===== src/rtl/bus_turnaround_ctrl.sv =====
// Direction/enable sequencer for a 74HCT245 data-bus transceiver with dead-cycle turnaround.
// Define BUS_TURN_B2B_EN to allow a new request to be accepted at the RELEASE edge.
module bus_turnaround_ctrl #(
  parameter int unsigned WIDTH       = 8,
  parameter int unsigned TURN_CYCLES = 2,
  parameter int unsigned HOLD_CYCLES = 1
) (
  input  logic             clk,
  input  logic             reset,
  input  logic             req_wr,
  input  logic [WIDTH-1:0] wr_data,
  input  logic             req_rd,
  output logic             busy,
  output logic [WIDTH-1:0] rd_data,
  output logic             rd_valid,
  output logic             xcvr_dir,
  output logic             xcvr_nOE,
  output logic [WIDTH-1:0] a_out,
  output logic             a_oe,
  input  logic [WIDTH-1:0] a_in
);

  localparam logic [3:0] TurnLoad = 4'(TURN_CYCLES);
  localparam logic [3:0] HoldLoad = 4'(HOLD_CYCLES);

  typedef enum logic [2:0] {
    StIdle,
    StTurn,
    StDrive,
    StSample,
    StRelease
  } state_e;

  state_e           state_q, state_d;
  logic [3:0]       cnt_q, cnt_d;
  logic             dir_q, dir_d;
  logic             noe_q, noe_d;
  logic             a_oe_q, a_oe_d;
  logic             busy_q, busy_d;
  logic             rd_valid_q, rd_valid_d;
  logic [WIDTH-1:0] a_out_q, a_out_d;
  logic [WIDTH-1:0] rd_data_q, rd_data_d;
  logic             accept_ok;
  logic             new_dir;

  always_comb begin
    state_d    = state_q;
    cnt_d      = cnt_q;
    dir_d      = dir_q;
    a_out_d    = a_out_q;
    rd_data_d  = rd_data_q;
    rd_valid_d = 1'b0;
    new_dir    = req_wr;

`ifdef BUS_TURN_B2B_EN
    accept_ok = (state_q == StIdle) || (state_q == StRelease);
`else
    accept_ok = (state_q == StIdle);
`endif

    unique case (state_q)
      StTurn: begin
        // xcvr_dir already holds the new direction, so it selects the transfer phase.
        if (cnt_q == 4'd1) begin
          state_d = dir_q ? StDrive : StSample;
          cnt_d   = HoldLoad;
        end else begin
          cnt_d = cnt_q - 4'd1;
        end
      end
      StDrive: begin
        if (cnt_q == 4'd1) begin
          state_d = StRelease;
        end else begin
          cnt_d = cnt_q - 4'd1;
        end
      end
      StSample: begin
        if (cnt_q == 4'd1) begin
          state_d    = StRelease;
          rd_data_d  = a_in;
          rd_valid_d = 1'b1;
        end else begin
          cnt_d = cnt_q - 4'd1;
        end
      end
      StRelease: state_d = StIdle;
      default:   state_d = StIdle;
    endcase

    // Write has priority; a simultaneous read is dropped.
    if (accept_ok && (req_wr || req_rd)) begin
      if (req_wr) begin
        a_out_d = wr_data;
      end
      if (new_dir != dir_q) begin
        state_d = StTurn;
        dir_d   = new_dir;
        cnt_d   = TurnLoad;
      end else begin
        state_d = new_dir ? StDrive : StSample;
        cnt_d   = HoldLoad;
      end
    end

    noe_d  = !((state_d == StDrive) || (state_d == StSample));
    a_oe_d = (state_d == StDrive);
`ifdef BUS_TURN_B2B_EN
    busy_d = (state_d == StTurn) || (state_d == StDrive) || (state_d == StSample);
`else
    busy_d = (state_d != StIdle);
`endif
  end

  always_ff @(posedge clk) begin
    if (reset) begin
      state_q    <= StIdle;
      cnt_q      <= 4'd0;
      dir_q      <= 1'b0;
      noe_q      <= 1'b1;
      a_oe_q     <= 1'b0;
      busy_q     <= 1'b0;
      rd_valid_q <= 1'b0;
      a_out_q    <= '0;
      rd_data_q  <= '0;
    end else begin
      state_q    <= state_d;
      cnt_q      <= cnt_d;
      dir_q      <= dir_d;
      noe_q      <= noe_d;
      a_oe_q     <= a_oe_d;
      busy_q     <= busy_d;
      rd_valid_q <= rd_valid_d;
      a_out_q    <= a_out_d;
      rd_data_q  <= rd_data_d;
    end
  end

  assign busy     = busy_q;
  assign rd_data  = rd_data_q;
  assign rd_valid = rd_valid_q;
  assign xcvr_dir = dir_q;
  assign xcvr_nOE = noe_q;
  assign a_out    = a_out_q;
  assign a_oe     = a_oe_q;

endmodule

===== config.mk =====
export PLATFORM = ihp-sg13g2
export DESIGN_NAME = bus_turnaround_ctrl
export DESIGN_NICKNAME = d
export VERILOG_FILES = /design/src/rtl/bus_turnaround_ctrl.sv
export SDC_FILE = /design/constraint.sdc
export NUM_CORES = 1
export LEC_CHECK = 0
export ABC_AREA = 1
export BUFFER_PORTS_ARGS = -buffer_cell sg13g2_buf_4
export CORE_UTILIZATION = 30
export CTS_CLUSTER_DIAMETER = 30
export DETAILED_ROUTE_END_ITERATION = 7
export SYNTH_ARGS = -nofsm -noshare
export SYNTH_HDL_FRONTEND = slang
export SYNTH_SLANG_ARGS = --single-unit

===== constraint.sdc =====
create_clock -name clk -period 1.55 [get_ports clk]
set_clock_uncertainty 0.05 [all_clocks]
set_input_delay 0.465 -clock clk [delete_from_list [all_inputs] [get_ports clk]]
set_output_delay 0.465 -clock clk [all_outputs]
set_load 0.02 [all_outputs]

==> metrics.md, run 1 <==
| Metric | Value |
|---|---|
| Num rows | `23` |
| Sequential Power Share | `58.9%` |
| Synthesized area per cell | `15.5 um2` |
| Layout Cells excl Fill | `231` |
| Yosys top cell by area | `dfrbpq_1` |
| Leakage power | `299 nW` |
| Largest family of logic cells by synthesized area | `simple AND/OR/NAND/NOR gates` |
| Commonest cells post-synth | `dfrbpq_1 (28), inv_1 (27), a21oi_1 (21)` |
| Setup Buffers After CTS | `0` |
| Initial Utilization | `31.2%` |
| Port Buffers | `40` |
| First-pass GRT wire length | `6850 um` |
| CP max FO | `6` |
| DRC Markers | `0` |
| P_int | `1.55 mW` |
| Clock share of power | `12.4%` |
| Clock buffer depth | `2` |
| Average routed wire per standard cell | `18.2 um` |
| Clock Latency Late Sink | `0.19 ns` |
| Net Sw Frac | `25.5%` |
| Slew HR | `93.4%` |
| Area of the core | `7760 um2` |
| 1st-pass router iterations | `3` |
| Max-fanout violation count | `0` |
| H-tree levels | `2` |
| Largest net degree at the start of global routing | `9` |
| Comb power frac | `28.6%` |
| Overall power | `2.09 mW` |
| CTS resizes | `0` |
| WL final | `4200 um` |
| Worst Path Required | `1.57 ns` |
| NetSw | `0.532 mW` |
| Post-synthesis cell area | `2420 um2` |
| GPL Wtd Cong | `0.505` |
| Max_cap viols | `0` |
| N_diodes | `0` |
| Top FF cell, synth | `dfrbpq_1` |
| DR iter-0 viols | `64` |
| Simple-Gate Fraction of Synth Area | `17.6%` |
| XOR/XNOR Fraction of Synth Area | `1.20%` |
| FMAX | `850 MHz` |
| Critical Path Start | `cnt_q[0]` |
| HP Class | `register to register` |
| Synthesized instance count | `156` |
| Most common cell in the netlist | `dfrbpq_1` |
| R2R cell count | `10` |
| Root Buffer | `buf_4` |
| Kind of start point of the critical path | `register` |
| Cell area after layout | `3280 um2` |
| Full die area | `15600 um2` |
| Metal4 Use GR | `0%` |
| RSZ-0062 raised after global routing | `false` |
| Total number of vias | `1094` |
| Die H | `125 um` |
| Final cell utilization of the core | `42.2%` |
| Cell variety after synth | `20` |
| Aggregate global-route resource usage | `4.05%` |
| Num CTS Buffers | `5` |
| Slew Viols, Final | `0` |
| Syn-to-layout area delta | `35.3%` |
| Hold_buf cts | `0` |
| Mux cell area share after synthesis | `0%` |
| Flop and latch count out of synthesis | `28` |
| Final Hold Fails | `0` |
| Tap Cells | `0` |
| R2r endpoint | `cnt_q[1]` |
| Critical Path End Type | `register` |
| Placed cell count | `226` |
| Clock Pin Slew Worst Setup and Hold Paths | `0.05 ns` |
| Setup crit end | `cnt_q[1]` |
| Vias in the first global route | `1150` |
| Metal2 Track Usage GR | `9.57%` |
| Reg2reg setup slack | `0.37 ns` |
| Initial antenna violation count | `0` |
| CP Class | `register to register` |
| Setup TNS Final | `0 ns` |
| Width of the chip | `125 um` |
| Most Crowded Layer GR | `Metal2` |
| Synth top area share | `56.6%` |
| GRT overflow | `0` |
| Post-synthesis compound-gate area fraction | `15.5%` |
| CTS Sinks | `28` |
| Metal3 GRT Util | `6.94%` |
| Via/cell ratio | `4.74` |
| Nets | `253` |
| Layout fillers | `483` |
| Actual slew at the worst max-slew pin | `0.167 ns` |
| Post-DP Area | `3210 um2` |
| Fraction of layout cells with a size suffix above 1 | `24.7%` |
| Sequential fraction of the synthesis area | `56.6%` |
| Area contributors post-synth | `dfrbpq_1 (57%), a21oi_1 (7.9%), o21ai_1 (7.1%)` |
| Antenna Nets Post-Route | `0` |
| PwrDens | `636 nW/um2` |
| Worst R2R Start | `cnt_q[0]` |
| Final setup fails | `0` |
| CP Data Arrival Time | `1.20 ns` |
| Ys Warns | `1` |
| Fin crit share | `75.9%` |
| Peak VDD IR | `8.72 mV` |
| TritonCTS clock tree | `done` |
| Status | `finished, final reports clean` |
| I/O pin count | `41` |
| Dpl hpwl | `3460 um` |
| Final min period | `1.18 ns` |
power groups by stage:
stage,clock [mW],combinational (mW),sequential [mW]
after floorplan,0,0.361,1.27
after global routing,0.300,0.672,1.24
final,0.259,0.597,1.23
after CTS,0.276,0.604,1.23
after detailed placement,0,0.602,1.24
after global placement,0,0.599,1.24
critical path: stages (launching register included):
cell,delay (ns)
dfrbpq_1,0.24
inv_1,0.08
nor2_1,0.07
nand2_1,0.09
nand2_1,0.05
nand2_1,0.06
nor2_2,0.14
nand2_2,0.14
nand2_1,0.06
nand2_1,0.05
nor2_1,0.05
flip-flops by register name, indices dropped and copies added, names as in the netlist:
name / count
cnt_q: 4
state_q: 3
rd_data: 8
a_oe: 1
busy: 1
xcvr_dir: 1
rd_valid: 1
a_out: 8
xcvr_nOE: 1
area by class of cell:
type | instances | area, um2 | area share (%)
Multi-Input combinational cell | 94 | 831 | 25.3
Sequential cell | 28 | 1370 | 41.8
Clock buffer | 5 | 72.6 | 2.21
Inverter | 29 | 161 | 4.93
Timing Repair Buffer | 47 | 639 | 19.5
Tie cell | 28 | 203 | 6.20
layer usage:
layer   vias to the layer above  routed length, um
Metal4                        0                 27
Metal3                        4               2030
Metal2                      453               2140
Metal5                        -                  0
Metal1                      637                  -
logic make-up (layout without fill, tap and decap cells):
kind of cell	after synthesis	in the layout
xor+xnor	2	2
simple gates	51	51
compound gates	41	41
flops	28	28
buf+inv	33	81
other cells	1	28
per-stage QoR:
stage	hold WS (ns)	worst slack, ns
5_1_grt	0.262	0.210
4_1_cts	0.247	0.365
6_report	0.241	0.374
2_1_floorplan	0.255	0.295
3_3_place_gp	0.231	0.215
3_5_place_dp	0.232	0.180
how the worst min path moves through the flow:
stage,slack [ns],depth (start not counted),endpoint,startpoint
after floorplan,0.26,2,cnt_q[3],cnt_q[3]
after global placement,0.23,2,rd_data[6],rd_data[6]
after detailed placement,0.23,2,rd_data[6],rd_data[6]
after CTS,0.25,2,rd_data[3],rd_data[3]
after global routing,0.26,2,rd_data[3],rd_data[3]
final,0.24,2,rd_data[3],rd_data[3]
placed cells by master, fill, tap and decap left out:
cell       n
buf_4     46
dfrbpq_1  28
tiehi     28
inv_1     27
a21oi_1   21
nand2_1   20
o21ai_1   19
nor2_1    10
buf_1      6
nor2_2     5
nand3_1    5
nor2b_1    4
nand2_2    3
inv_2      2
xnor2_1    2
nor3_1     2
nor2b_2    1
and2_1     1
a21o_1     1
Power figures use the tool's default switching activity.
==> run 2: changes to the inputs <==
==> constraint.sdc (replaced) <==
create_clock -name clk -period 1.15 [get_ports clk]
set_clock_uncertainty 0.05 [all_clocks]
set_input_delay 0.345 -clock clk [delete_from_list [all_inputs] [get_ports clk]]
set_output_delay 0.345 -clock clk [all_outputs]
set_load 0.02 [all_outputs]
==> metrics.md, run 2 (synthesis results as in run 1) <==
| Metric | Value |
|---|---|
| Antenna Nets Post-Route | `0 (unchanged)` |
| Slew HR | `94.4% (+1.1 points)` |
| Status | `finished, final reports clean` |
| CP max stage delay | `0.23 ns (about the same)` |
| R2R cell count | `10 (unchanged)` |
| Root Buffer | `buf_4` |
| Clock Latency Late Sink | `0.19 ns (about the same)` |
| Nets | `270 (+6.7%)` |
| Num CTS Buffers | `5 (unchanged)` |
| CP bufs+invs | `1 (unchanged)` |
| Cell area after layout | `3440 um2 (+4.8%)` |
| HP Class | `register to register` |
| Average routed wire per standard cell | `17.7 um (-2.5%)` |
| Worst R2R Start | `cnt_q[1]` |
| First-pass GRT wire length | `6810 um (-0.63%)` |
| Total number of vias | `1164 (+6.4%)` |
| Final setup fails | `0 (unchanged)` |
| Clock buffer depth | `2 (unchanged)` |
| Fin crit share | `90.0% (+14 points)` |
| I/O pin count | `41 (unchanged)` |
| WL final | `4400 um (+4.7%)` |
| 1st-pass router iterations | `4 (+1)` |
| Commonest non-fill, non-tap cell in the layout | `buf_4` |
| Width of the chip | `125 um (unchanged)` |
| Overall power | `2.94 mW (+41%)` |
| Leakage power | `287 nW (-4.1%)` |
| Max_cap viols | `0 (unchanged)` |
| Dpl hpwl | `3580 um (+3.5%)` |
| CTS Sinks | `28 (unchanged)` |
| WHS | `0.242 ns (+0.000957 ns)` |
| TritonCTS clock tree | `done` |
| Port Buffers | `40 (unchanged)` |
| CP Data Arrival Time | `1.06 ns (-0.14 ns)` |
| Post-DP Area | `3310 um2 (+3.3%)` |
| Area of the core | `7760 um2 (unchanged)` |
| Initial antenna violation count | `0 (unchanged)` |
| Hold path start | `rd_data[0]` |
| Cell family with most CP delay | `simple AND/OR/NAND/NOR gates` |
| H-tree levels | `2 (unchanged)` |
| Kind of start point of the critical path | `register` |
| Reg2reg setup slack | `0.11 ns (-0.26 ns)` |
| Max-fanout violation count | `0 (unchanged)` |
| Commonest non-fill, non-tap cells in the layout | `buf_4 (49), dfrbpq_1 (28), tiehi (28)` |
| Aggregate global-route resource usage | `3.96% (-0.092 points)` |
| Via/cell ratio | `4.69 (-0.89%)` |
| Worst Hold End | `rd_data[0]` |
| R2r endpoint | `cnt_q[1]` |
| Peak VDD IR | `6.40 mV (-27%)` |
| Clock Pin Slew Worst Setup and Hold Paths | `0.05 ns (about the same)` |
| Critical Path End Type | `register` |
| Final Hold Fails | `0 (unchanged)` |
| Final min period | `1.04 ns (-0.141 ns)` |
| Vias in the first global route | `1190 (+3.5%)` |
| Worst Path Required | `1.17 ns (-0.40 ns)` |
| Setup TNS Final | `0 ns (unchanged)` |
| Slowest CP cell | `dfrbpq_1` |
| DR iter-0 viols | `88 (+38%)` |
| Actual slew at the worst max-slew pin | `0.140 ns (-0.0271 ns)` |
| Largest net degree at the start of global routing | `9 (unchanged)` |
| Num rows | `23 (unchanged)` |
| Worst Hold Depth | `2 (unchanged)` |
| Die H | `125 um (unchanged)` |
| CP max FO | `6 (unchanged)` |
| GRT overflow | `0 (unchanged)` |
| Slew Viols, Final | `0 (unchanged)` |
| N_diodes | `0 (unchanged)` |
| Fraction of layout cells with a size suffix above 1 | `26.6% (+1.9 points)` |
| FMAX | `966 MHz (+14%)` |
| Syn-to-layout area delta | `41.8%` |
| CP Class | `register to register` |
| Tap Cells | `0 (unchanged)` |
| Cell mode on critical path | `nand2_1` |
| Initial Utilization | `31.2% (unchanged)` |
| Crit path cell chain | `inv_1 -> nand2_1 -> nor2_1 -> nand2_1 -> nand2_1 -> nor2_2 -> nand2_2 -> nand2_1 -> nand2_1 -> nor2_1` |
| Placed cell count | `237 (+4.9%)` |
| GPL Wtd Cong | `0.512 (+1.4%)` |
| DRC Markers | `0 (unchanged)` |
| Full die area | `15600 um2 (unchanged)` |
| Hold_buf cts | `0 (unchanged)` |
| Layout Cells excl Fill | `248 (+7.4%)` |
| PwrDens | `856 nW/um2 (+35%)` |
==> run 2: worst max-delay path by stage <==
stage	to	cells after the start	from
3_3_place_gp	cnt_q[2]	9	req_wr
5_1_grt	cnt_q[0]	8	state_q[1]
2_1_floorplan	a_out[7]	8	req_wr
3_5_place_dp	cnt_q[1]	10	req_wr
4_1_cts	rd_data[2]	7	state_q[1]
6_report	cnt_q[1]	10	cnt_q[1]
==> run 2: final cells by class <==
type	instances	area [um2]
Multi-Input combinational cell	94	835
Tie cell	28	203
Inverter	29	161
Sequential cell	28	1370
Fill cell	502	4330
Timing Repair Buffer	64	793
Clock buffer	5	72.6
==> run 2: worst reg2reg max path, stage by stage (launching register included) <==
cell and delay [ns]:
dfrbpq_1 0.23, inv_1 0.06, nand2_1 0.07, nor2_1 0.05, nand2_1 0.05, nand2_1 0.06, nor2_2 0.10, nand2_2 0.10
nand2_1 0.05, nand2_1 0.05, nor2_1 0.05
==> run 2: what timing repair did <==
action | CTS | global route
setup buffers | 0 | 6
gates resized for setup | 0 | 2
endpoints found under the setup margin | 0 | 11
==> run 2: report_power, final <==
part / internal, mW / switching [mW]
logic: 0.446 / 0.487
clock network: 0.161 / 0.194
registers: 1.57 / 0.0812
==> run 2: layer usage <==
layer	GRT usage, %	routed length, um	vias up
Metal1	-	-	671
Metal3	7.04	2070	5
Metal4	0	15	0
Metal5	0	0	-
Metal2	9.02	2310	488
==> run 2: per-stage QoR <==
step	setup WS (ns)	utilization (%)
global placement	-0.0335	42.7
detailed placement	-0.0505	42.7
floorplan	0.0153	-
global route	-0.0177	44.3
finish	0.115	44.3
CTS	0.0552	43.6
==> run 3: changes to the inputs <==
--- a/config.mk
+++ b/config.mk
@@ -10,6 +10,7 @@
 export CORE_UTILIZATION = 30
 export CTS_CLUSTER_DIAMETER = 30
 export DETAILED_ROUTE_END_ITERATION = 7
+export REMOVE_ABC_BUFFERS = 1
 export SYNTH_ARGS = -nofsm -noshare
 export SYNTH_HDL_FRONTEND = slang
 export SYNTH_SLANG_ARGS = --single-unit
==> metrics.md, run 3 (synthesis results as in run 1) <==
| Metric | Value |
|---|---|
| Status | `finished, final reports clean` |
| CP max FO | `6 (unchanged)` |
| GPL Wtd Cong | `0.508 (-0.90%)` |
| H-tree levels | `2 (unchanged)` |
| First-pass GRT wire length | `6510 um (-4.4%)` |
| Slew Viols, Final | `0 (unchanged)` |
| Final cell utilization of the core | `43.9% (-0.33 points)` |
| Area of the core | `7760 um2 (unchanged)` |
| FMAX | `927 MHz (-4.0%)` |
| Final min period | `1.08 ns (+0.0432 ns)` |
| Critical Path Start | `cnt_q[0]` |
| TritonCTS clock tree | `done` |
| N_diodes | `0 (unchanged)` |
| Port Buffers | `40 (unchanged)` |
| Clock Pin Slew Worst Setup and Hold Paths | `0.05 ns (about the same)` |
| WHS | `0.242 ns (-0.000603 ns)` |
| R2r endpoint | `busy` |
| Kind of start point of the critical path | `register` |
| Setup crit end | `busy` |
| Root Buffer | `buf_4` |
| 1st-pass router iterations | `4 (unchanged)` |
| Max-fanout violation count | `0 (unchanged)` |
| Max_cap viols | `0 (unchanged)` |
| Commonest non-fill, non-tap cell in the layout | `buf_4` |
| Average routed wire per standard cell | `17.4 um (-1.7%)` |
| Dpl hpwl | `3470 um (-3.0%)` |
| Num CTS Buffers | `5 (unchanged)` |
| WL final | `4250 um (-3.3%)` |
| Via/cell ratio | `4.63 (-1.4%)` |
| Post-DP Area | `3280 um2 (-0.82%)` |
| Die H | `125 um (unchanged)` |
| DRC Markers | `0 (unchanged)` |
| Num rows | `23 (unchanged)` |
| PwrDens | `862 nW/um2 (+0.72%)` |
| Initial antenna violation count | `0 (unchanged)` |
| Slew HR | `94.0% (-0.48 points)` |
| CP Class | `register to register` |
| Hold_buf cts | `0 (unchanged)` |
| CTS Sinks | `28 (unchanged)` |
| Final setup fails | `0 (unchanged)` |
| Full die area | `15600 um2 (unchanged)` |
| Commonest non-fill, non-tap cells in the layout | `buf_4 (46), tiehi (28), inv_1 (27), dfrbpq_1 (27), a21oi_1 (21)` |
| I/O pin count | `41 (unchanged)` |
| Cell area after layout | `3410 um2 (-0.74%)` |
| Final Hold Fails | `0 (unchanged)` |
| Tap Cells | `0 (unchanged)` |
| Syn-to-layout area delta | `40.7%` |
| Worst R2R Start | `cnt_q[0]` |
| HP Class | `register to register` |
| Leakage power | `288 nW (+0.45%)` |
| Vias in the first global route | `1146 (-3.7%)` |
| Clock buffer depth | `2 (unchanged)` |
| Aggregate global-route resource usage | `3.81% (-0.15 points)` |
| Width of the chip | `125 um (unchanged)` |
| Clock Latency Late Sink | `0.19 ns (about the same)` |
| Nets | `266 (-1.5%)` |
| Initial Utilization | `31.2% (unchanged)` |
| Actual slew at the worst max-slew pin | `0.152 ns (+0.0120 ns)` |
| Critical Path End Type | `register` |
| Total number of vias | `1129 (-3.0%)` |
| Fin crit share | `93.8% (+3.8 points)` |
| Layout fillers | `497 (-1.0%)` |
| Peak VDD IR | `7.35 mV (+15%)` |
| Antenna Nets Post-Route | `0 (unchanged)` |
| R2R cell count | `9 (-1)` |
| Worst Path Required | `1.18 ns (about the same)` |
| Reg2reg setup slack | `0.07 ns (-0.04 ns)` |
| CP Data Arrival Time | `1.11 ns (+0.05 ns)` |
| Largest net degree at the start of global routing | `9 (unchanged)` |
| Fraction of layout cells with a size suffix above 1 | `27.0% (+0.44 points)` |
| GRT overflow | `0 (unchanged)` |
| DR iter-0 viols | `54 (-39%)` |
==> run 3: changes by cell type in the layout (fill, tap and decap cells not counted), sizes merged <==
cell / delta
buf: -4
==> run 3: cell type report <==
| class | count | area (um2) | share of cell area [%] |
|---|---|---|---|
| multi-input cells | 94 | 846 | 24.8 |
| tie cells | 28 | 203 | 5.96 |
| flip-flops and latches | 28 | 1370 | 40.3 |
| clock buffers | 5 | 72.6 | 2.13 |
| repair buffers | 60 | 755 | 22.1 |
| inverters | 29 | 161 | 4.73 |
==> run 3: metrics by stage <==
stage	worst slack (ns)	cells	power (mW)	setup TNS, ns
after global routing	-0.0318	244	3.11	-0.136
final	0.0715	244	2.94	0
after floorplan	0.0229	179	2.18	0
after CTS	0.0622	239	2.89	0
after detailed placement	-0.0447	234	2.53	-0.397
after global placement	-0.0301	234	2.53	-0.193
==> run 3: worst min-delay path by stage <==
| stage | end | from | depth (start not counted) |
|---|---|---|---|
| floorplan | cnt_q[3] | cnt_q[3] | 2 |
| global placement | a_out[2] | a_out[2] | 2 |
| detailed placement | a_out[1] | a_out[1] | 2 |
| CTS | a_out[1] | a_out[1] | 2 |
| global route | xcvr_dir | reset | 2 |
| finish | a_out[6] | a_out[6] | 2 |
==> run 3: routing by layer <==
layer,global-route usage (%),up-vias,routed length [um]
Metal1,-,662,-
Metal2,8.74,456,2220
Metal3,6.65,11,1970
Metal4,0.0920,0,61
Metal5,0,-,0
==> run 3: what timing repair did <==
| action | in CTS | in global routing |
|---|---|---|
| setup buffers | 0 | 5 |
| resized for setup | 0 | 6 |
| endpoints found under the hold margin | 0 | 0 |
| endpoints found under the setup margin | 0 | 11 |
==> run 3: power by group <==
part	switching, mW	internal, mW	total (mW)
sequential	0.0757	1.57	1.65
combinational	0.489	0.447	0.936
clock	0.194	0.161	0.355
total	0.758	2.18	2.94
==> run 3: critical path, cell delays in order (launching register included) <==
cell and delay (ns):
dfrbpq_1 0.19, inv_1 0.06, nor2_2 0.06, nand2_2 0.07, nand2_1 0.04, nand2_1 0.06
nor2_2 0.13, nand2_2 0.11, buf_1 0.09, a21o_1 0.10
